<file path="src/rtl/list_sum_pkg.sv">
// rtl/list_sum_pkg.sv - state encoding and node layout shared by the list summation engine
package list_sum_pkg;

  typedef enum logic [1:0] {
    IDLE,
    VAL,
    NXT,
    DONE
  } state_t;

  localparam int NULL_PTR = 0;
  localparam int VAL_OFS  = 0;
  localparam int NXT_OFS  = 1;

endpackage

</file>
<file path="src/rtl/sat_accumulator.sv">
// rtl/sat_accumulator.sv - unsigned accumulator with sticky carry flag and optional clamp at all-ones
module sat_accumulator #(
  parameter int DATA_W   = 32,
  parameter int SATURATE = 0
) (
  input  logic              clk,
  input  logic              rst,
  input  logic              clear,
  input  logic              add_en,
  input  logic [DATA_W-1:0] addend,
  output logic [DATA_W-1:0] sum,
  output logic              overflow
);

  logic [DATA_W:0] wide;

  assign wide = {1'b0, sum} + {1'b0, addend};

  // Once clamped, any further nonzero addend carries again, so the clamp holds by itself.
  always_ff @(posedge clk or negedge rst) begin
    if (!rst) begin
      sum      <= '0;
      overflow <= 1'b0;
    end else if (clear) begin
      sum      <= '0;
      overflow <= 1'b0;
    end else if (add_en) begin
      if (wide[DATA_W]) begin
        overflow <= 1'b1;
        sum      <= (SATURATE != 0) ? '1 : wide[DATA_W-1:0];
      end else begin
        sum <= wide[DATA_W-1:0];
      end
    end
  end

endmodule

</file>
<file path="src/rtl/list_sum_engine.sv">
// rtl/list_sum_engine.sv - walks a linked list in synchronous-read memory and sums the node values
module list_sum_engine
  import list_sum_pkg::*;
#(
  parameter int DATA_W    = 32,
  parameter int ADDR_W    = 8,
  parameter int MAX_NODES = 256,
  parameter int SATURATE  = 0
) (
  input  logic                           clk,
  input  logic                           rst,
  input  logic                           start,
  input  logic                           abort,
  input  logic [ADDR_W-1:0]              head_addr,
  output logic                           mem_rd,
  output logic [ADDR_W-1:0]              mem_addr,
  input  logic [DATA_W-1:0]              mem_rdata,
  output logic                           busy,
  output logic                           done,
  output logic [DATA_W-1:0]              sum,
  output logic [$clog2(MAX_NODES+1)-1:0] node_count,
  output logic                           overflow,
  output logic                           err_loop,
  output logic                           aborted
);

  localparam int CNT_W = $clog2(MAX_NODES + 1);

  state_t            state, state_nxt;
  logic [ADDR_W-1:0] ptr, ptr_nxt;
  logic [ADDR_W-1:0] nxt;
  logic              start_ok;
  logic              at_limit;
  logic              nxt_null;

  assign nxt      = mem_rdata[ADDR_W-1:0];
  assign nxt_null = (nxt == ADDR_W'(NULL_PTR));
  assign start_ok = (state == IDLE) && start;
  assign at_limit = ((node_count + CNT_W'(1)) == CNT_W'(MAX_NODES));
  assign busy     = (state == VAL) || (state == NXT);
  assign done     = (state == DONE);

  always_comb begin
    state_nxt = state;
    ptr_nxt   = ptr;
    mem_rd    = 1'b0;
    mem_addr  = '0;
    case (state)
      IDLE: begin
        if (start) begin
          if (head_addr == ADDR_W'(NULL_PTR)) begin
            state_nxt = DONE;
          end else begin
            mem_rd    = 1'b1;
            mem_addr  = head_addr + ADDR_W'(VAL_OFS);
            ptr_nxt   = head_addr;
            state_nxt = VAL;
          end
        end
      end
      VAL: begin
        if (abort) begin
          state_nxt = DONE;
        end else begin
          mem_rd    = 1'b1;
          mem_addr  = ptr + ADDR_W'(NXT_OFS);
          state_nxt = NXT;
        end
      end
      NXT: begin
        if (abort || nxt_null || at_limit) begin
          state_nxt = DONE;
        end else begin
          mem_rd    = 1'b1;
          mem_addr  = nxt + ADDR_W'(VAL_OFS);
          ptr_nxt   = nxt;
          state_nxt = VAL;
        end
      end
      DONE:    state_nxt = IDLE;
      default: state_nxt = IDLE;
    endcase
  end

  // Abort wins over the loop limit when both land on the same NXT cycle.
  always_ff @(posedge clk or negedge rst) begin
    if (!rst) begin
      state      <= IDLE;
      ptr        <= '0;
      node_count <= '0;
      err_loop   <= 1'b0;
      aborted    <= 1'b0;
    end else begin
      state <= state_nxt;
      ptr   <= ptr_nxt;
      if (start_ok) begin
        node_count <= '0;
        err_loop   <= 1'b0;
        aborted    <= 1'b0;
      end else if (state == NXT) begin
        node_count <= node_count + CNT_W'(1);
        if (abort)
          aborted <= 1'b1;
        else if (!nxt_null && at_limit)
          err_loop <= 1'b1;
      end else if ((state == VAL) && abort) begin
        aborted <= 1'b1;
      end
    end
  end

  sat_accumulator #(
    .DATA_W   (DATA_W),
    .SATURATE (SATURATE)
  ) u_acc (
    .clk      (clk),
    .rst      (rst),
    .clear    (start_ok),
    .add_en   (state == VAL),
    .addend   (mem_rdata),
    .sum      (sum),
    .overflow (overflow)
  );

endmodule
</file>
<file path="config.mk">
export PLATFORM = asap7
export DESIGN_NAME = list_sum_engine
export DESIGN_NICKNAME = d
export VERILOG_FILES = /design/src/rtl/list_sum_pkg.sv /design/src/rtl/sat_accumulator.sv /design/src/rtl/list_sum_engine.sv
export SDC_FILE = /design/constraint.sdc
export NUM_CORES = 1
export LEC_CHECK = 0
export BUFFER_PORTS_ARGS = -buffer_cell BUFx2_ASAP7_75t_R
export CORE_ASPECT_RATIO = 1.25
export CORE_MARGIN = 1
export CORE_UTILIZATION = 35
export CORNER = TC
export DETAILED_ROUTE_END_ITERATION = 10
export SLEW_MARGIN = 20
export SYNTH_ARGS = -nofsm -noshare
export SYNTH_HDL_FRONTEND = slang
export SYNTH_HIERARCHICAL = 1
export SYNTH_MINIMUM_KEEP_SIZE = 0
export SYNTH_SLANG_ARGS = --single-unit
</file>
<file path="constraint.sdc">
# times in ps, capacitances in fF
create_clock -name clk -period 518 [get_ports clk]
set_input_delay 51.8 -clock clk [delete_from_list [all_inputs] [get_ports clk]]
set_output_delay 51.8 -clock clk [all_outputs]
set_load 2 [all_outputs]
</file>
<file path="asap7_excerpts/config.mk">
# From asap7/config.mk (excerpt)
# The design's config.mk overrides what is set with ?=.
export DONT_USE_CELLS          = *x1p*_ASAP7* *xp*_ASAP7*
export DONT_USE_CELLS          += SDF* ICG*
export MIN_ROUTING_LAYER       ?= M2
export MIN_CLK_ROUTING_LAYER   ?= M4
export MAX_ROUTING_LAYER       ?= M7
</file>
<file path="asap7_excerpts/tech.lef">
# From asap7/lef/asap7_tech_1x_201209.lef (excerpt)
LAYER M1
  TYPE ROUTING ;
  DIRECTION VERTICAL ;
  PITCH 0.036 ;
  WIDTH 0.018 ;
END M1
LAYER M2
  TYPE ROUTING ;
  DIRECTION HORIZONTAL ;
  WIDTH 0.018 ;
  PITCH 0.045 0.036 ;
END M2
LAYER M3
  TYPE ROUTING ;
  DIRECTION VERTICAL ;
  PITCH 0.036 ;
  WIDTH 0.018 ;
END M3
LAYER M4
  TYPE ROUTING ;
  DIRECTION HORIZONTAL ;
  PITCH 0.048 ;
  WIDTH 0.024 ;
END M4
LAYER M5
  TYPE ROUTING ;
  DIRECTION VERTICAL ;
  PITCH 0.048 ;
  WIDTH 0.024 ;
END M5
LAYER M6
  TYPE ROUTING ;
  DIRECTION HORIZONTAL ;
  PITCH 0.064 ;
  WIDTH 0.032 ;
END M6
LAYER M7
  TYPE ROUTING ;
  DIRECTION VERTICAL ;
  PITCH 0.064 ;
  WIDTH 0.032 ;
  TYPE ROUTING ;
  DIRECTION VERTICAL ;
END M7
# From asap7/lef/asap7sc7p5t_28_R_1x_220121a.lef (excerpt)
SITE asap7sc7p5t
  CLASS CORE ;
  SIZE 0.054 BY 0.270 ;
END asap7sc7p5t
</file>
<file path="asap7_excerpts/setRC.tcl">
# From asap7/setRC.tcl (excerpt)
# Resistance in kohm and capacitance in fF, per um of wire. Final timing uses extracted values instead.
set_layer_rc -layer M2 -resistance 4.62311E-02 -capacitance 1.84542E-01
set_layer_rc -layer M3 -resistance 3.63251E-02 -capacitance 1.53955E-01
set_layer_rc -layer M4 -resistance 2.03083E-02 -capacitance 1.89434E-01
set_layer_rc -layer M5 -resistance 1.93005E-02 -capacitance 1.71593E-01
set_layer_rc -layer M6 -resistance 1.18619E-02 -capacitance 1.76146E-01
set_layer_rc -layer M7 -resistance 1.25311E-02 -capacitance 1.47030E-01
set_wire_rc -signal -resistance 3.23151E-02 -capacitance 1.73323E-01
set_wire_rc -clock -resistance 5.13971E-02 -capacitance 1.44549E-01
</file>
<file path="asap7_excerpts/cells.lib">
/* Excerpt of the cell library that the flow read, with its values unchanged. Cells: for some kinds
   of gate, the type with the most instances after synthesis of run 1. It also covers part of the
   worst setup path after layout of run 1. Some of that path's arcs have their delay table, with
   only the index points near the path's slews and loads. Of an arc's conditions, only those that
   set its delay on the path are kept. All files have the units and conditions of the first.
   Everything else is left out. */
/* asap7/lib/NLDM/asap7sc7p5t_AO_RVT_TT_nldm_211120.lib.gz */
library (asap7sc7p5t_AO_RVT_TT_nldm_211120) {
  delay_model : table_lookup;
  capacitive_load_unit (1,ff);
  leakage_power_unit : "1pW";
  time_unit : "1ps";
  voltage_unit : "1V";
  nom_temperature : 25;
  nom_voltage : 0.7;
  operating_conditions (PVT_0P7V_25C) {
    process : 1;
    temperature : 25;
    voltage : 0.7;
  }
  lu_table_template (delay_template_7x7_x1) {
    variable_1 : input_net_transition;
    variable_2 : total_output_net_capacitance;
  }
  cell (AO21x1_ASAP7_75t_R) {
    area : 0.08748;
    leakage_power () {
      value : 121.333;
    }
    pin (Y) {
      direction : output;
      function : "(A1 * A2) + (B)";
      max_capacitance : 46.08;
    }
    pin (A1) {
      direction : input;
      capacitance : 0.556025;
      rise_capacitance : 0.556025;
      fall_capacitance : 0.547479;
    }
    pin (A2) {
      direction : input;
      capacitance : 0.57002;
      rise_capacitance : 0.57002;
      fall_capacitance : 0.56961;
    }
    pin (B) {
      direction : input;
      capacitance : 0.570737;
      rise_capacitance : 0.56451;
      fall_capacitance : 0.570737;
    }
  }
  cell (AO222x2_ASAP7_75t_R) {
    area : 0.17496;
    pin (Y) {
      direction : output;
      function : "(A1 * A2) + (B1 * B2) + (C1 * C2)";
      max_capacitance : 92.16;
      timing () {
        related_pin : "C1";
        timing_sense : positive_unate;
        timing_type : combinational;
        when : "(A1 * !A2 * B1 * !B2 * C2)";
        cell_fall (delay_template_7x7_x1) {
          index_1 ("40, 80, 160");
          index_2 ("1.44, 2.88");
          values ( \
            "49.567, 53.6607", \
            "60.2962, 64.7998", \
            "76.6202, 81.4245" \
          );
        }
      }
    }
    pin (A1) {
      direction : input;
      capacitance : 0.547959;
      rise_capacitance : 0.540763;
      fall_capacitance : 0.547959;
    }
    pin (A2) {
      direction : input;
      capacitance : 0.514666;
      rise_capacitance : 0.51466;
      fall_capacitance : 0.514666;
    }
    pin (B1) {
      direction : input;
      capacitance : 0.544398;
      rise_capacitance : 0.537763;
      fall_capacitance : 0.544398;
    }
    pin (B2) {
      direction : input;
      capacitance : 0.499046;
      rise_capacitance : 0.499046;
      fall_capacitance : 0.497786;
    }
    pin (C1) {
      direction : input;
      capacitance : 0.589144;
      rise_capacitance : 0.589144;
      fall_capacitance : 0.588244;
    }
    pin (C2) {
      direction : input;
      capacitance : 0.545787;
      rise_capacitance : 0.545787;
      fall_capacitance : 0.538596;
    }
  }
}
/* asap7/lib/NLDM/asap7sc7p5t_INVBUF_RVT_TT_nldm_220122.lib.gz */
library (asap7sc7p5t_INVBUF_RVT_TT_nldm_211120) {
  lu_table_template (delay_template_7x7_x1) {
    variable_1 : input_net_transition;
    variable_2 : total_output_net_capacitance;
  }
  cell (INVx1_ASAP7_75t_R) {
    area : 0.04374;
    leakage_power () {
      value : 51.1588;
    }
    pin (Y) {
      direction : output;
      function : "!A";
      max_capacitance : 46.08;
      timing () {
        related_pin : "A";
        timing_sense : negative_unate;
        timing_type : combinational;
        cell_fall (delay_template_7x7_x1) {
          index_1 ("40, 80");
          index_2 ("5.76, 11.52, 23.04");
          values ( \
            "35.049, 53.655, 90.7296", \
            "47.1425, 68.0362, 105.158" \
          );
        }
      }
    }
    pin (A) {
      direction : input;
      capacitance : 0.619928;
      rise_capacitance : 0.619928;
      fall_capacitance : 0.619647;
    }
  }
}
/* asap7/lib/NLDM/asap7sc7p5t_SEQ_RVT_TT_nldm_220123.lib */
library (asap7sc7p5t_SEQ_RVT_TT_nldm_220123) {
  cell (DFFASRHQNx1_ASAP7_75t_R) {
    area : 0.37908;
    leakage_power () {
      value : 288.555;
    }
    pin (QN) {
      direction : output;
      function : "IQN";
      max_capacitance : 46.08;
    }
    pin (CLK) {
      direction : input;
      capacitance : 0.462899;
      rise_capacitance : 0.462899;
      fall_capacitance : 0.461096;
    }
    pin (D) {
      direction : input;
      capacitance : 0.561679;
      rise_capacitance : 0.561679;
      fall_capacitance : 0.558755;
    }
    pin (RESETN) {
      direction : input;
      capacitance : 0.73979;
      rise_capacitance : 0.73979;
      fall_capacitance : 0.737324;
    }
    pin (SETN) {
      direction : input;
      capacitance : 1.07945;
      rise_capacitance : 1.07724;
      fall_capacitance : 1.07945;
    }
    ff (IQN,IQNN) {
      clear : "!SETN";
      clocked_on : "CLK";
      next_state : "!D";
      preset : "!RESETN";
    }
  }
}
/* asap7/lib/NLDM/asap7sc7p5t_SIMPLE_RVT_TT_nldm_211120.lib.gz */
library (asap7sc7p5t_SIMPLE_RVT_TT_nldm_211120) {
  lu_table_template (delay_template_7x7_x1) {
    variable_1 : input_net_transition;
    variable_2 : total_output_net_capacitance;
  }
  cell (AND2x2_ASAP7_75t_R) {
    area : 0.08748;
    leakage_power () {
      value : 149.786;
    }
    pin (Y) {
      direction : output;
      function : "(A * B)";
      max_capacitance : 92.16;
    }
    pin (A) {
      direction : input;
      capacitance : 0.483326;
      rise_capacitance : 0.483326;
      fall_capacitance : 0.470103;
    }
    pin (B) {
      direction : input;
      capacitance : 0.526322;
      rise_capacitance : 0.526025;
      fall_capacitance : 0.526322;
    }
  }
  cell (NAND2x1_ASAP7_75t_R) {
    area : 0.08748;
    pin (Y) {
      direction : output;
      function : "(!A) + (!B)";
      max_capacitance : 46.08;
      timing () {
        related_pin : "B";
        timing_sense : negative_unate;
        timing_type : combinational;
        cell_rise (delay_template_7x7_x1) {
          index_1 ("40, 80");
          index_2 ("5.76, 11.52");
          values ( \
            "41.8162, 64.6018", \
            "55.8825, 79.3889" \
          );
        }
      }
    }
    pin (A) {
      direction : input;
      capacitance : 0.990183;
      rise_capacitance : 0.990183;
      fall_capacitance : 0.953971;
    }
    pin (B) {
      direction : input;
      capacitance : 0.990331;
      rise_capacitance : 0.988843;
      fall_capacitance : 0.990331;
    }
  }
  cell (NOR3x2_ASAP7_75t_R) {
    area : 0.2916;
    pin (Y) {
      direction : output;
      function : "(!A * !B * !C)";
      max_capacitance : 92.16;
      timing () {
        related_pin : "A";
        timing_sense : negative_unate;
        timing_type : combinational;
        cell_fall (delay_template_7x7_x1) {
          index_1 ("80, 160");
          index_2 ("5.76, 11.52, 23.04");
          values ( \
            "36.9405, 50.3461, 71.2372", \
            "50.0055, 68.4342, 95.9335" \
          );
        }
      }
    }
    pin (A) {
      direction : input;
      capacitance : 2.66285;
      rise_capacitance : 2.66285;
      fall_capacitance : 2.65501;
    }
    pin (B) {
      direction : input;
      capacitance : 2.60414;
      rise_capacitance : 2.50222;
      fall_capacitance : 2.60414;
    }
    pin (C) {
      direction : input;
      capacitance : 2.40228;
      rise_capacitance : 2.28919;
      fall_capacitance : 2.40228;
    }
  }
  cell (XNOR2x2_ASAP7_75t_R) {
    area : 0.16038;
    leakage_power () {
      value : 236.537;
    }
    pin (Y) {
      direction : output;
      function : "(A * B) + (!A * !B)";
      max_capacitance : 92.16;
    }
    pin (A) {
      direction : input;
      capacitance : 0.972655;
      rise_capacitance : 0.968393;
      fall_capacitance : 0.972655;
    }
    pin (B) {
      direction : input;
      capacitance : 0.940348;
      rise_capacitance : 0.940348;
      fall_capacitance : 0.83577;
    }
  }
}
</file>
Cells and area after synthesis of run 1, for the excerpt's cell types
{"cell_type": "AO21x1", "count": 68, "area_um2": 5.949}
{"cell_type": "AND2x2", "count": 64, "area_um2": 5.599}
{"cell_type": "INVx1", "count": 61, "area_um2": 2.668}
{"cell_type": "DFFASRHQNx1", "count": 54, "area_um2": 20.470}
{"cell_type": "XNOR2x2", "count": 40, "area_um2": 6.415}
{"cell_type": "NAND2x1", "count": 28, "area_um2": 2.449}
{"cell_type": "AO222x2", "count": 3, "area_um2": 0.525}
{"cell_type": "NOR3x2", "count": 2, "area_um2": 0.583}
{"cell_type": "types not in the excerpt (39)", "count": 348, "area_um2": 38.112}
{"cell_type": "all cells", "count": 668, "area_um2": 82.771}

Slew, load and delay along the final worst setup path of run 1
With extracted wires. A load is pins plus wire; the timer also models wire resistance, so a delay can differ from the table's value at that load.
{"block": "layout_launch", "path_kind": "register to output", "launch_clk_at_ps": 62.8}
{"cell_type": "DFFASRHQNx1", "pins": "CLK -> QN", "edges": "rise -> rise", "input_wire_delay_ps": 0.0, "in_slew_ps": 36.4, "fanout": 7, "load_fF": 5.27, "arc_delay_ps": 86.1, "out_arrival_ps": 148.8}
{"cell_type": "INVx1", "pins": "A -> Y", "edges": "rise -> fall", "input_wire_delay_ps": 0.5, "in_slew_ps": 61.3, "fanout": 12, "load_fF": 8.53, "arc_delay_ps": 50.7, "out_arrival_ps": 200.0}
{"cell_type": "NAND2x1", "pins": "B -> Y", "edges": "fall -> rise", "input_wire_delay_ps": 0.8, "in_slew_ps": 70.5, "fanout": 7, "load_fF": 8.39, "arc_delay_ps": 62.7, "out_arrival_ps": 263.5}
{"cell_type": "NOR3x2", "pins": "A -> Y", "edges": "rise -> fall", "input_wire_delay_ps": 1.1, "in_slew_ps": 98.2, "fanout": 10, "load_fF": 8.48, "arc_delay_ps": 45.6, "out_arrival_ps": 310.2}
{"cell_type": "AO222x2", "pins": "C1 -> Y", "edges": "fall -> fall", "input_wire_delay_ps": 2.3, "in_slew_ps": 55.7, "fanout": 1, "load_fF": 0.83, "arc_delay_ps": 52.0, "out_arrival_ps": 364.4}
{"cell_type": "BUFx2", "pins": "A -> Y", "edges": "fall -> fall", "input_wire_delay_ps": 0.1, "in_slew_ps": 14.0, "fanout": 1, "load_fF": 2.16, "arc_delay_ps": 23.1, "out_arrival_ps": 387.6}
{"block": "layout_capture", "arrival_time_ps": 387.8, "t_required_ps": 466.2, "setup_slack_ps": 78.4}

==> metrics.md, run 1 <==
| Metric | Value |
|---|---|
| Adder-cell share of the synthesized area | `2.47%` |
| Setup bufs post-CTS | `0` |
| First-pass GRT wire length | `3.19 mm` |
| Simple logic cell fraction of the synthesized area | `about a quarter` |
| Io pins | `approximately 100` |
| Synth warn | `33` |
| Final Cycle Share | `84.9%` |
| Final number of hold-violating endpoints | `0` |
| Tot GR Track Use | `8.20%` |
| Via density | `approximately 7.2` |
| Share of the synthesized area in the top cell type | `24.7%` |
| Share of cells above drive strength 1 | `approximately two fifths` |
| CTS clk-pin slew, worst paths | `roughly 37 ps` |
| Place WS | `103 ps` |
| CP Capture Type | `output pin` |
| PortBufs | `between 90 and 100` |
| Via count | `between 6k and 7k` |
| Routed M4 length | `about 120 µm` |
| Sequential share of the synthesized area | `roughly 25%` |
| Rows | `63` |
| Avg Cell Area, Syn | `0.124 µm²` |
| Synth top area cells | `DFFASRHQNx1 (25%), XNOR2x2 (7.8%), AO21x1 (7.2%)` |
| Worst Tran Pin Value | `194 ps` |
| Htree depth | `2` |
| CTS max path bufs | `2` |
| Critical Path AT | `between 300 and 400 ps` |
| Max Clock Skew | `just over 6 ps` |
| Grt total ovfl | `0` |
| Max Transition Viols Final | `0` |
| Hold-fix buffers, CTS | `0` |
| Max VDD drop | `approximately 2900 µV` |
| Distinct cells, synth | `47` |
| R2R depth | `12` |
| Starting Density | `between 30 and 40%` |
| Antenna Cells | `0` |
| Area delta synth->final | `15.9%` |
| Wl on M2 | `792 µm` |
| Rel. slew slack | `about two fifths` |
| Post-DP HPWL | `~1.6 mm` |
| CTS tree | `built` |
| Pwr dens | `11600 nW/µm²` |
| FF+latch count, synth | `between 50 and 60` |
| Clk root buf | `BUFx4` |
| Crit start category | `flip-flop` |
| Status | `completed` |
| Die span in x | `between 15 and 20 µm` |
| Largest net degree at the start of global routing | `55` |
| DRC | `0` |
| Final Worst Setup Slack | `78.4 ps` |
| Die ar. | `302 µm²` |
| DR iter-0 viols | `147` |
| Core Area | `around 230 µm²` |
| Routed len/inst | `2.21 µm` |
| Setup CP Type | `flip-flop to output pin` |
| RSZ-0062 raised after global routing | `false` |
| GPL Wtd Cong | `0.584` |
| Cts repair resizes | `0` |
| Max cap viols | `0` |
| Post-synthesis cell area | `82.8 µm²` |
| Post-synthesis xor/xnor area fraction | `10.9%` |
| Vias in the first global route | `~6.4k` |
| Worst reg2reg setup slack | `between 90 and 100 ps` |
| CP Data Required Time | `approximately 470 ps` |
| Setup TNS | `0 ps` |
| Hold Path Cell Cnt | `2` |
| Worst Hold Class | `primary input to flip-flop` |
| Tmin final | `about 440 ps` |
| Syn Inst Count | `around 670` |
| Fmax achieved | `about 2.3 GHz` |
| Final Net Count | `856` |
| Final wirelength | `around 2.1 mm` |
| Final ANT Viol Nets | `0` |
| Compound-Gate Fraction of Synth Area | `between 20% and 30%` |
| CP max FO | `12` |
| Clock latency at the later pin of the worst-skew pair | `66 ps` |
| Total clock sinks | `54` |
| Inserted Clock Buffers | `5` |
| Largest family of logic cells by synthesized area | `compound AO/OA/AOI/OAI gates` |
| M3 wire length | `between 1 and 1.5 mm` |
| # setup viols final | `0` |
| Initial DRT Pass Iterations | `3` |
| Yosys top cell by area | `DFFASRHQNx1` |
| Fillers | `1317` |
| Die Y-Extent | `~19 µm` |
| LEAKAGE | `between 60 and 70 nW` |
-- final timing paths --
path | from | end
max in group asynchronous | rst | u_acc/sum[12]$_DFFE_PN0P_
hold / removal | abort | aborted$_DFFE_PN0P_
setup / recovery | state[1]$_DFFE_PN0P_ | mem_addr[1]
min in group asynchronous | rst | u_acc/sum[27]$_DFFE_PN0P_
hold reg to reg | err_loop$_DFFE_PN0P_ | err_loop$_DFFE_PN0P_
setup reg to reg | u_acc/sum[0]$_DFFE_PN0P_ | u_acc/sum[20]$_DFFE_PN0P_
-- area by class of cell --
class / count / area (µm²) / share of cell area (%)
clock buffer: 5 / 0.510 / 0.532
clock inverter: 3 / 0.744 / 0.775
inverter: 78 / 3.70 / 3.86
multi-input combinational: 516 / 57.0 / 59.4
sequential: 54 / 20.5 / 21.3
tap: 126 / 3.67 / 3.83
tie: 54 / 2.36 / 2.46
timing repair buffer: 102 / 7.49 / 7.81
-- critical path, cell delays in order, from the launching register on --
cell         delay, ps
DFFASRHQNx1         86
INVx1               51
NAND2x1             63
NOR3x2              46
AO222x2             52
BUFx2               23
-- metal layers --
metal | vias up | global-route usage, % | part of all wire (%)
M1 | 2585 | - | -
M2 | 3853 | 17.4 | 38
M3 | 275 | 18.1 | 52
M4 | 72 | 1.98 | 5.9
M5 | 0 | 2.01 | 3.5
M6 | 0 | 0 | 0
M7 | - | 0 | 0
-- cell usage after synthesis, drive strengths merged --
| cell type | count |
|---|---|
| INV | 78 |
| AO21 | 70 |
| AND2 | 64 |
| DFFASRHQN | 54 |
| AND3 | 48 |
| XNOR2 | 45 |
| OR3 | 34 |
| NAND2 | 28 |
| AOI21 | 27 |
| OA211 | 26 |
| OAI21 | 22 |
| NOR2 | 20 |
| BUF | 18 |
| OA21 | 16 |
| MAJ | 14 |
| OR2 | 13 |
| AND4 | 12 |
| AO22 | 12 |
| XOR2 | 11 |
| AO32 | 8 |
| OR4 | 8 |
| AO221 | 7 |
| NOR3 | 5 |
| AOI211 | 4 |
| OA31 | 4 |
| AO222 | 3 |
| AOI221 | 3 |
| OR5 | 3 |
| AO31 | 2 |
| NAND3 | 2 |
| TIEHI | 2 |
| AOI22 | 1 |
| FA | 1 |
| OA221 | 1 |
| OA222 | 1 |
| OA22 | 1 |
-- cell families (layout without fill, tap and decap cells) --
kind of cell / count (synthesis) / in the layout
AOI/OAI and AO/OA: 208 / 208
xor gates and xnor gates: 56 / 56
adders and majority gates: 15 / 15
buffers and inverters: 96 / 188
DFF: 54 / 54
other: 2 / 54
and+or+nand+nor: 237 / 237
-- cells in the final DEF, fill, tap and decap left out, types with 3 or more instances in the layout --
master,count
OA31x2,4
BUFx4,5
BUFx2,98
AOI21x1,27
OR2x2,13
TIEHIx1,54
AND3x1,45
XOR2x2,11
AO221x1,7
OR5x1,3
AND3x2,3
AND4x1,12
XNOR2x1,5
AND2x2,64
AO22x1,12
OR3x1,32
INVx2,15
INVx1,61
AO32x1,8
AOI221x1,3
NAND2x1,28
DFFASRHQNx1,54
OAI21x1,22
XNOR2x2,40
OA211x2,26
AO21x1,68
OA21x2,16
AOI211x1,4
OR4x1,8
AO222x2,3
NOR3x1,3
BUFx3,4
NOR2x1,20
MAJx2,14
-- state kept, by name (all words and copies together), names as in the netlist --
register	count
aborted	1
err_loop	1
node_count	9
ptr	8
state	2
u_acc/overflow	1
u_acc/sum	32
-- where the power goes --
| group | total [mW] | internal (mW) | switching [mW] |
|---|---|---|---|
| Clock | 0.0719 | 0.0220 | 0.0499 |
| Combinational | 0.801 | 0.388 | 0.413 |
| Sequential | 0.244 | 0.179 | 0.0648 |
-- metrics by stage --
stage	power [mW]	instances	hold WS [ps]	utilization [%]	area (µm²)
floorplan	0.909	720	30.6	-	85.0
global placement	1.05	930	58.4	40.6	94.7
detailed placement	1.05	930	59.8	40.6	94.7
CTS	1.12	938	3.77	41.1	96.0
global route	1.16	938	0.713	41.1	96.0
finish	1.12	938	4.83	41.1	96.0
Power figures use the tool's default switching activity.
==> run 2: changes to the inputs <==
--- a/config.mk
+++ b/config.mk
@@ -5,6 +5,7 @@
 export SDC_FILE = /design/constraint.sdc
 export NUM_CORES = 1
 export LEC_CHECK = 0
+export ABC_AREA = 1
 export BUFFER_PORTS_ARGS = -buffer_cell BUFx2_ASAP7_75t_R
 export CORE_ASPECT_RATIO = 1.25
 export CORE_MARGIN = 1
==> constraint.sdc (replaced) <==
# times in ps, capacitances in fF
create_clock -name clk -period 440 [get_ports clk]
set_input_delay 44 -clock clk [delete_from_list [all_inputs] [get_ports clk]]
set_output_delay 44 -clock clk [all_outputs]
set_load 2 [all_outputs]
==> run 2 against run 1 <==
- via count shrank 4.3%
- final cell count increased by 8.6%
- global-route usage shrank 0.39 points
- combinational power up 32%
- largest cell class unchanged
- largest power group unchanged
- highest routed layer unchanged
==> metrics.md, run 2 <==
| Metric | Value |
|---|---|
| Adder-cell share of the synthesized area | `0.234% (was 2.47%)` |
| Top Registers | `u_acc/sum x32, node_count x9, ptr x8 (unchanged)` |
| Final Cycle Share | `95.0%` |
| Via density | `6.37 (was 7.23)` |
| WHS | `5.14 ps (was 4.83 ps)` |
| Compound-Gate Fraction of Synth Area | `28.6% (was 28.9%)` |
| Worst Tran Pin Value | `159 ps (was 194 ps)` |
| Post-DP HPWL | `1.69 mm (was 1.61 mm)` |
| Sequential share of the synthesized area | `23.4% (was 24.7%)` |
| Routed len/inst | `1.97 µm (was 2.21 µm)` |
| Grt total ovfl | `0 (unchanged)` |
| Core Area | `247 µm² (was 233 µm²)` |
| Asr flop ratio synth | `100% (unchanged)` |
| Worst Hold Class | `primary input to async pin (was primary input to flip-flop)` |
| Routed M4 length | `109 µm (was 122 µm)` |
| Largest Register | `u_acc/sum (unchanged)` |
| Simple logic cell fraction of the synthesized area | `30.7% (was 26.5%)` |
| RSZ-0062 raised after global routing | `false (unchanged)` |
| Max Transition Viols Final | `0 (unchanged)` |
| Avg Cell Area, Syn | `0.119 µm² (was 0.124 µm²)` |
| Storage element area | `20.5 µm² (unchanged)` |
| Die span in x | `16.1 µm (was 15.8 µm)` |
| Htree depth | `2 (unchanged)` |
| Final Net Count | `933 (was 856)` |
| Ys flop type | `DFFASRHQNx1 (unchanged)` |
| Max cap viols | `0 (unchanged)` |
| CP Capture Type | `output pin (unchanged)` |
| CTS max path bufs | `2 (unchanged)` |
| Syn Inst Count | `737 (was 668)` |
| CP max FO | `14 (was 12)` |
| Largest family of logic cells by synthesized area | `simple AND/OR/NAND/NOR gates (was compound AO/OA/AOI/OAI gates)` |
| Largest net degree at the start of global routing | `36 (was 55)` |
| Share of the synthesized area in the top cell type | `23.4% (was 24.7%)` |
| Multi-input gate area | `60.7 µm² (was 57.0 µm²)` |
| CTS clk-pin slew, worst paths | `32 ps (was 37 ps)` |
| Most common cell after layout, fill and taps aside | `NAND2x1 (was BUFx2)` |
| Die Y-Extent | `19.7 µm (was 19.2 µm)` |
| DR iter-0 viols | `89 (was 147)` |
| Antenna Cells | `0 (unchanged)` |
| Die ar. | `317 µm² (was 302 µm²)` |
| Share of cells above drive strength 1 | `27.3% (was 40.9%)` |
| Commonest non-fill, non-tap cells in the layout | `NAND2x1 (123), BUFx2 (102), NOR2x1 (97) (was BUFx2 (98), AO21x1 (68), AND2x2 (64))` |
| M3 wire length | `1.09 mm (about the same)` |
| Synth warn | `33 (unchanged)` |
| Initial DRT Pass Iterations | `2 (was 3)` |
| Synth top cells by count | `NAND2x1 (123), NOR2x1 (97), INVx1 (87) (was AO21x1 (68), AND2x2 (64), INVx1 (61))` |
| Setup TNS | `0 ps (unchanged)` |
| FF+latch count, synth | `54 (unchanged)` |
| Crit start category | `flip-flop (unchanged)` |
| R2R depth | `6 (was 12)` |
| Status | `completed (unchanged)` |
| Setup CP Type | `flip-flop to output pin (unchanged)` |
| First-pass GRT wire length | `3.16 mm (was 3.19 mm)` |
| GPL Wtd Cong | `0.556 (was 0.584)` |
| CP Launch Point | `state[0]$_DFFE_PN0P_ (was state[1]$_DFFE_PN0P_)` |
| Final wirelength | `2.01 mm (was 2.07 mm)` |
| M4 Use GR | `1.74% (was 1.98%)` |
| Inserted Clock Buffers | `5 (unchanged)` |
| Synth top area cells | `DFFASRHQNx1 (23%), NAND2x1 (12%), OAI21x1 (11%) (was DFFASRHQNx1 (25%), XNOR2x2 (7.8%), AO21x1 (7.2%))` |
| Distinct cells, synth | `34 (was 47)` |
| # setup viols final | `0 (unchanged)` |
| Fillers | `1397 (was 1317)` |
| Rows | `65 (was 63)` |
| M3 usage | `17.8% (was 18.1%)` |
| DRC | `0 (unchanged)` |
| Tmin final | `418 ps` |
| Count leader, synth | `NAND2x1 (was AO21x1)` |
| Clock latency at the later pin of the worst-skew pair | `63 ps (was 66 ps)` |
| Final ANT Viol Nets | `0 (unchanged)` |
| Final Util | `40.8% (was 41.1%)` |
| Critical Path AT | `374 ps (was 388 ps)` |
| Yosys top cell by area | `DFFASRHQNx1 (unchanged)` |
| M2 Use GR | `16.2% (was 17.4%)` |
| Area delta synth->final | `15.4% (was 15.9%)` |
| CTS tree | `built (unchanged)` |
| Io pins | `99 (unchanged)` |
| Total clock sinks | `54 (unchanged)` |
| Capture point of the worst path | `mem_rd (was mem_addr[1])` |
| Worst r2r src | `state[0]$_DFFE_PN0P_ (was u_acc/sum[0]$_DFFE_PN0P_)` |
| Grt peak-use layer | `M3 (unchanged)` |
| Starting Density | `35.3% (was 35.5%)` |
| Post-synthesis cell area | `87.4 µm² (was 82.8 µm²)` |
| Via count | `6492 (was 6785)` |
| Rel. slew slack | `50.3% (was 39.5%)` |
| Final number of hold-violating endpoints | `0 (unchanged)` |
| Max reg flops | `32 (unchanged)` |
| Max Clock Skew | `5.76 ps (was 6.07 ps)` |
| Place WS | `82.9 ps (was 103 ps)` |
| Fmax achieved | `about 2.4 GHz` |
| Vias in the first global route | `6323 (was 6350)` |
| Worst R2R End | `ptr[3]$_DFFE_PN0P_ (was u_acc/sum[20]$_DFFE_PN0P_)` |
| Final Worst Setup Slack | `22.1 ps (was 78.4 ps)` |
| Wl on M2 | `741 µm (was 792 µm)` |
| Worst reg2reg setup slack | `103 ps (was 95 ps)` |
| Post-synthesis xor/xnor area fraction | `9.93% (was 10.9%)` |
| Pwr Total | `1.42 mW (was 1.12 mW)` |
| Tot GR Track Use | `7.81% (was 8.20%)` |
| PortBufs | `98 (unchanged)` |
| CP Data Required Time | `396 ps (was 466 ps)` |
| Max VDD drop | `3620 µV (was 2940 µV)` |
| LEAKAGE | `67.9 nW (was 69.6 nW)` |
| Setup bufs post-CTS | `0 (unchanged)` |
| Pwr dens | `14100 nW/µm² (was 11600 nW/µm²)` |
| Clk root buf | `BUFx4 (unchanged)` |
run 2: how the worst min path moves through the flow:
stage	from	endpoint	slack [ps]	cells past startpoint
floorplan	rst	aborted$_DFFE_PN0P_	23	0
global placement	u_acc/overflow$_DFFE_PN0P_	u_acc/overflow$_DFFE_PN0P_	59	1
detailed placement	u_acc/overflow$_DFFE_PN0P_	u_acc/overflow$_DFFE_PN0P_	61	1
CTS	rst	u_acc/sum[12]$_DFFE_PN0P_	6	2
global route	rst	u_acc/sum[12]$_DFFE_PN0P_	5	2
finish	rst	u_acc/sum[12]$_DFFE_PN0P_	5	2
run 2: what timing repair did:
item,in CTS,in global routing
hold buffers,2,0
endpoints found under the hold margin,20,0
endpoints found under the setup margin,0,2
resized for setup,0,1
run 2: worst max-delay path: stages (launching register included):
cell         delay [ps]
DFFASRHQNx1         105
NAND2x2              41
NOR2x2               43
INVx3                18
AOI21x1              22
AOI21x1              43
NAND2x1              15
BUFx2                25
run 2: per-layer routing:
| metal | vias up | part of all wire [%] |
|---|---|---|
| M1 | 2601 | - |
| M2 | 3616 | 37 |
| M3 | 223 | 55 |
| M4 | 52 | 5.4 |
| M5 | 0 | 3.0 |
| M6 | 0 | 0 |
| M7 | - | 0 |
run 2: cell type report:
type | count | share of cell area (%)
inverters | 111 | 5.25
tie cells | 54 | 2.34
well taps | 130 | 3.76
multi-input cells | 559 | 60.1
clock buffers | 7 | 0.651
clock inverters | 1 | 0.0723
repair buffers | 103 | 7.49
flip-flops and latches | 54 | 20.3
run 2: report_power, final:
part	leakage, nW	internal, mW	switching [mW]	total (mW)
Sequential	8.82	0.216	0.0738	0.290
Clock	0.810	0.0263	0.0506	0.0768
Combinational	58.3	0.408	0.650	1.06
run 2: cell families (layout without fill, tap and decap cells):
kind of cell	count (synthesis)	count (layout)
simple gates	288	288
flops	54	54
compound gates	216	216
other cells	2	54
fa+ha+maj	1	1
buf+inv	122	222
xor+xnor	54	54
run 2: through the flow:
stage,area [µm²],std cells
4_1_cts,101,1019
6_report,101,1019
3_3_place_gp,100,1009
2_1_floorplan,89.7,789
3_5_place_dp,100,1009
5_1_grt,101,1019
==> run 3: changes to the inputs <==
--- a/config.mk
+++ b/config.mk
@@ -12,6 +12,8 @@
 export CORE_UTILIZATION = 35
 export CORNER = TC
 export DETAILED_ROUTE_END_ITERATION = 10
+export PLACE_DENSITY = 0.52
+export SKIP_LAST_GASP = 1
 export SLEW_MARGIN = 20
 export SYNTH_ARGS = -nofsm -noshare
 export SYNTH_HDL_FRONTEND = slang
==> run 3 against run 2 <==
- non-clock buffer count down 1
- final area up 0.10%
- global-route usage about the same
- die area unchanged
- critical path type unchanged
- highest routed layer unchanged
==> metrics.md, run 3 (same netlist as run 2, synthesis figures left out) <==
| Metric | Value |
|---|---|
| Status | `completed (unchanged)` |
| RSZ-0062 raised after global routing | `false (unchanged)` |
| Io pins | `99 (unchanged)` |
| Htree depth | `2 (unchanged)` |
| CP Capture Type | `output pin (unchanged)` |
| Final Net Count | `932 (was 933)` |
| Crit start category | `flip-flop (unchanged)` |
| Max VDD drop | `5390 µV (was 3620 µV)` |
| Max Transition Viols Final | `0 (unchanged)` |
| Max Clock Skew | `5.99 ps (was 5.76 ps)` |
| Final Worst Setup Slack | `19.9 ps (was 22.1 ps)` |
| DRC | `0 (unchanged)` |
| Routed len/inst | `1.99 µm (was 1.97 µm)` |
| CTS clk-pin slew, worst paths | `35 ps (was 32 ps)` |
| CP cell instances | `NAND2x2 > NOR2x2 > INVx3 > AOI21x1 > AOI21x1 > NAND2x1 > BUFx2 (unchanged)` |
| Final Util | `40.8% (about the same)` |
| Total clock sinks | `54 (unchanged)` |
| Worst Tran Pin Value | `200 ps (was 159 ps)` |
| Most Frequent Cell on Critical Path | `AOI21x1 (unchanged)` |
| Area delta synth->final | `15.5% (was 15.4%)` |
| Rows | `65 (unchanged)` |
| Post-route cell area | `101 µm² (about the same)` |
| WHS | `2.29 ps (was 5.14 ps)` |
| Commonest non-fill, non-tap cells in the layout | `NAND2x1 (123), BUFx2 (99), NOR2x1 (97) (was NAND2x1 (123), BUFx2 (102), NOR2x1 (97))` |
| Final Cycle Share | `95.5% (was 95.0%)` |
| Max cap viols | `0 (unchanged)` |
| Grt total ovfl | `0 (unchanged)` |
| R2R depth | `6 (unchanged)` |
| Final ANT Viol Nets | `0 (unchanged)` |
| Fillers | `1433 (was 1397)` |
| Core Area | `247 µm² (unchanged)` |
| Post-DP HPWL | `1.72 mm (was 1.69 mm)` |
| Most common cell after layout, fill and taps aside | `NAND2x1 (unchanged)` |
| Top Registers | `u_acc/sum x32, node_count x9, ptr x8 (unchanged)` |
| Final wirelength | `2.02 mm (was 2.01 mm)` |
| Clock latency at the later pin of the worst-skew pair | `64 ps (was 63 ps)` |
| Die span in x | `16.1 µm (unchanged)` |
| Fin cells | `1018 (was 1019)` |
| Worst Hold Class | `primary input to async pin (unchanged)` |
| Inserted Clock Buffers | `5 (unchanged)` |
| GPL Wtd Cong | `0.565 (was 0.556)` |
| Critical Path Slowest Stage Cell | `DFFASRHQNx1 (unchanged)` |
| Worst R2R End | `ptr[3]$_DFFE_PN0P_ (unchanged)` |
| Tot GR Track Use | `7.84% (was 7.81%)` |
| Fmax achieved | `2.38 GHz (was 2.39 GHz)` |
| Inst Count DP | `1009 (unchanged)` |
| Post-DP Area | `100 µm² (unchanged)` |
| Rel. slew slack | `37.6% (was 50.3%)` |
| PortBufs | `98 (unchanged)` |
| Tmin final | `420 ps (was 418 ps)` |
| First-pass GRT wire length | `3.16 mm (unchanged)` |
| Setup CP Type | `flip-flop to output pin (unchanged)` |
| Starting Density | `35.3% (unchanged)` |
| LEAKAGE | `68.2 nW (was 67.9 nW)` |
| Place WS | `81.1 ps (was 82.9 ps)` |
| Multi-input gate area | `60.7 µm² (unchanged)` |
| CTS max path bufs | `2 (unchanged)` |
| CTS tree | `built (unchanged)` |
| Antenna Cells | `0 (unchanged)` |
| Pwr Total | `1.43 mW (was 1.42 mW)` |
| Die ar. | `317 µm² (unchanged)` |
| Vias in the first global route | `6288 (was 6323)` |
| Worst reg2reg setup slack | `103 ps (about the same)` |
| CP max FO | `14 (unchanged)` |
| Critical Path AT | `376 ps (was 374 ps)` |
| Final number of hold-violating endpoints | `0 (unchanged)` |
| Pwr dens | `14200 nW/µm² (was 14100 nW/µm²)` |
| Die Y-Extent | `19.7 µm (unchanged)` |
| Via density | `6.23 (was 6.37)` |
| Max stage delay on crit path | `107 ps (was 105 ps)` |
| Via count | `6339 (was 6492)` |
| Setup TNS | `0 ps (unchanged)` |
| Max reg flops | `32 (unchanged)` |
| Largest Register | `u_acc/sum (unchanged)` |
| Clk root buf | `BUFx4 (unchanged)` |
| Initial DRT Pass Iterations | `4 (was 2)` |
| Share of cells above drive strength 1 | `27.3% (about the same)` |
| Worst r2r src | `state[0]$_DFFE_PN0P_ (unchanged)` |
| Storage element area | `20.5 µm² (unchanged)` |
| Largest net degree at the start of global routing | `39 (was 36)` |
| # setup viols final | `0 (unchanged)` |
| DR iter-0 viols | `81 (was 89)` |
| CP Data Required Time | `396 ps (about the same)` |
## run 3: how the worst max path moves through the flow
stage / start / endpoint / slack, ps
final: state[0]$_DFFE_PN0P_ / mem_rd / 20
after CTS: state[1]$_DFFE_PN0P_ / mem_addr[3] / 6
after global routing: state[0]$_DFFE_PN0P_ / mem_rd / 2
after floorplan: state[1]$_DFFE_PN0P_ / u_acc/sum[0]$_DFFE_PN0P_ / 127
after global placement: state[1]$_DFFE_PN0P_ / mem_addr[3] / 87
after detailed placement: state[1]$_DFFE_PN0P_ / mem_addr[3] / 81
## run 3: layout make-up
| type | instances | area share (%) |
|---|---|---|
| Sequential cell | 54 | 20.3 |
| Inverter | 111 | 5.24 |
| Timing Repair Buffer | 102 | 7.41 |
| Multi-Input combinational cell | 559 | 60.1 |
| Tap cell | 130 | 3.76 |
| Clock inverter | 2 | 0.188 |
| Clock buffer | 6 | 0.708 |
| Tie cell | 54 | 2.34 |
## run 3: routing by layer
layer | GRT usage [%] | share of wire, % | routed length [µm]
M2 | 16.0 | 37 | 757
M3 | 18.1 | 55 | 1110
M4 | 1.59 | 4.7 | 96
M5 | 1.82 | 3.2 | 64
M6 | 0 | 0 | 0
M7 | 0 | 0 | 0
## run 3: what timing repair did
item / in CTS / in global routing
setup buffers: 0 / 0
hold buffers: 1 / 0
endpoints found under the hold margin: 1 / 0
resized for setup: 0 / 1
setup endpoints to repair: 0 / 2
## run 3: where the power goes
group	leakage, nW	switching (mW)	total, mW	internal, mW
Combinational	58.3	0.649	1.06	0.408
Clock	1.13	0.0537	0.0867	0.0330
Sequential	8.82	0.0736	0.289	0.216
## run 3: worst max-delay path, delay by kind of cell, from the launching register on
kind / cells / cell delay, ps
buffers and inverters: 2 / 42
flip-flops: 1 / 107
AND/OR/NAND/NOR: 3 / 98
AO/OA/AOI/OAI: 2 / 66
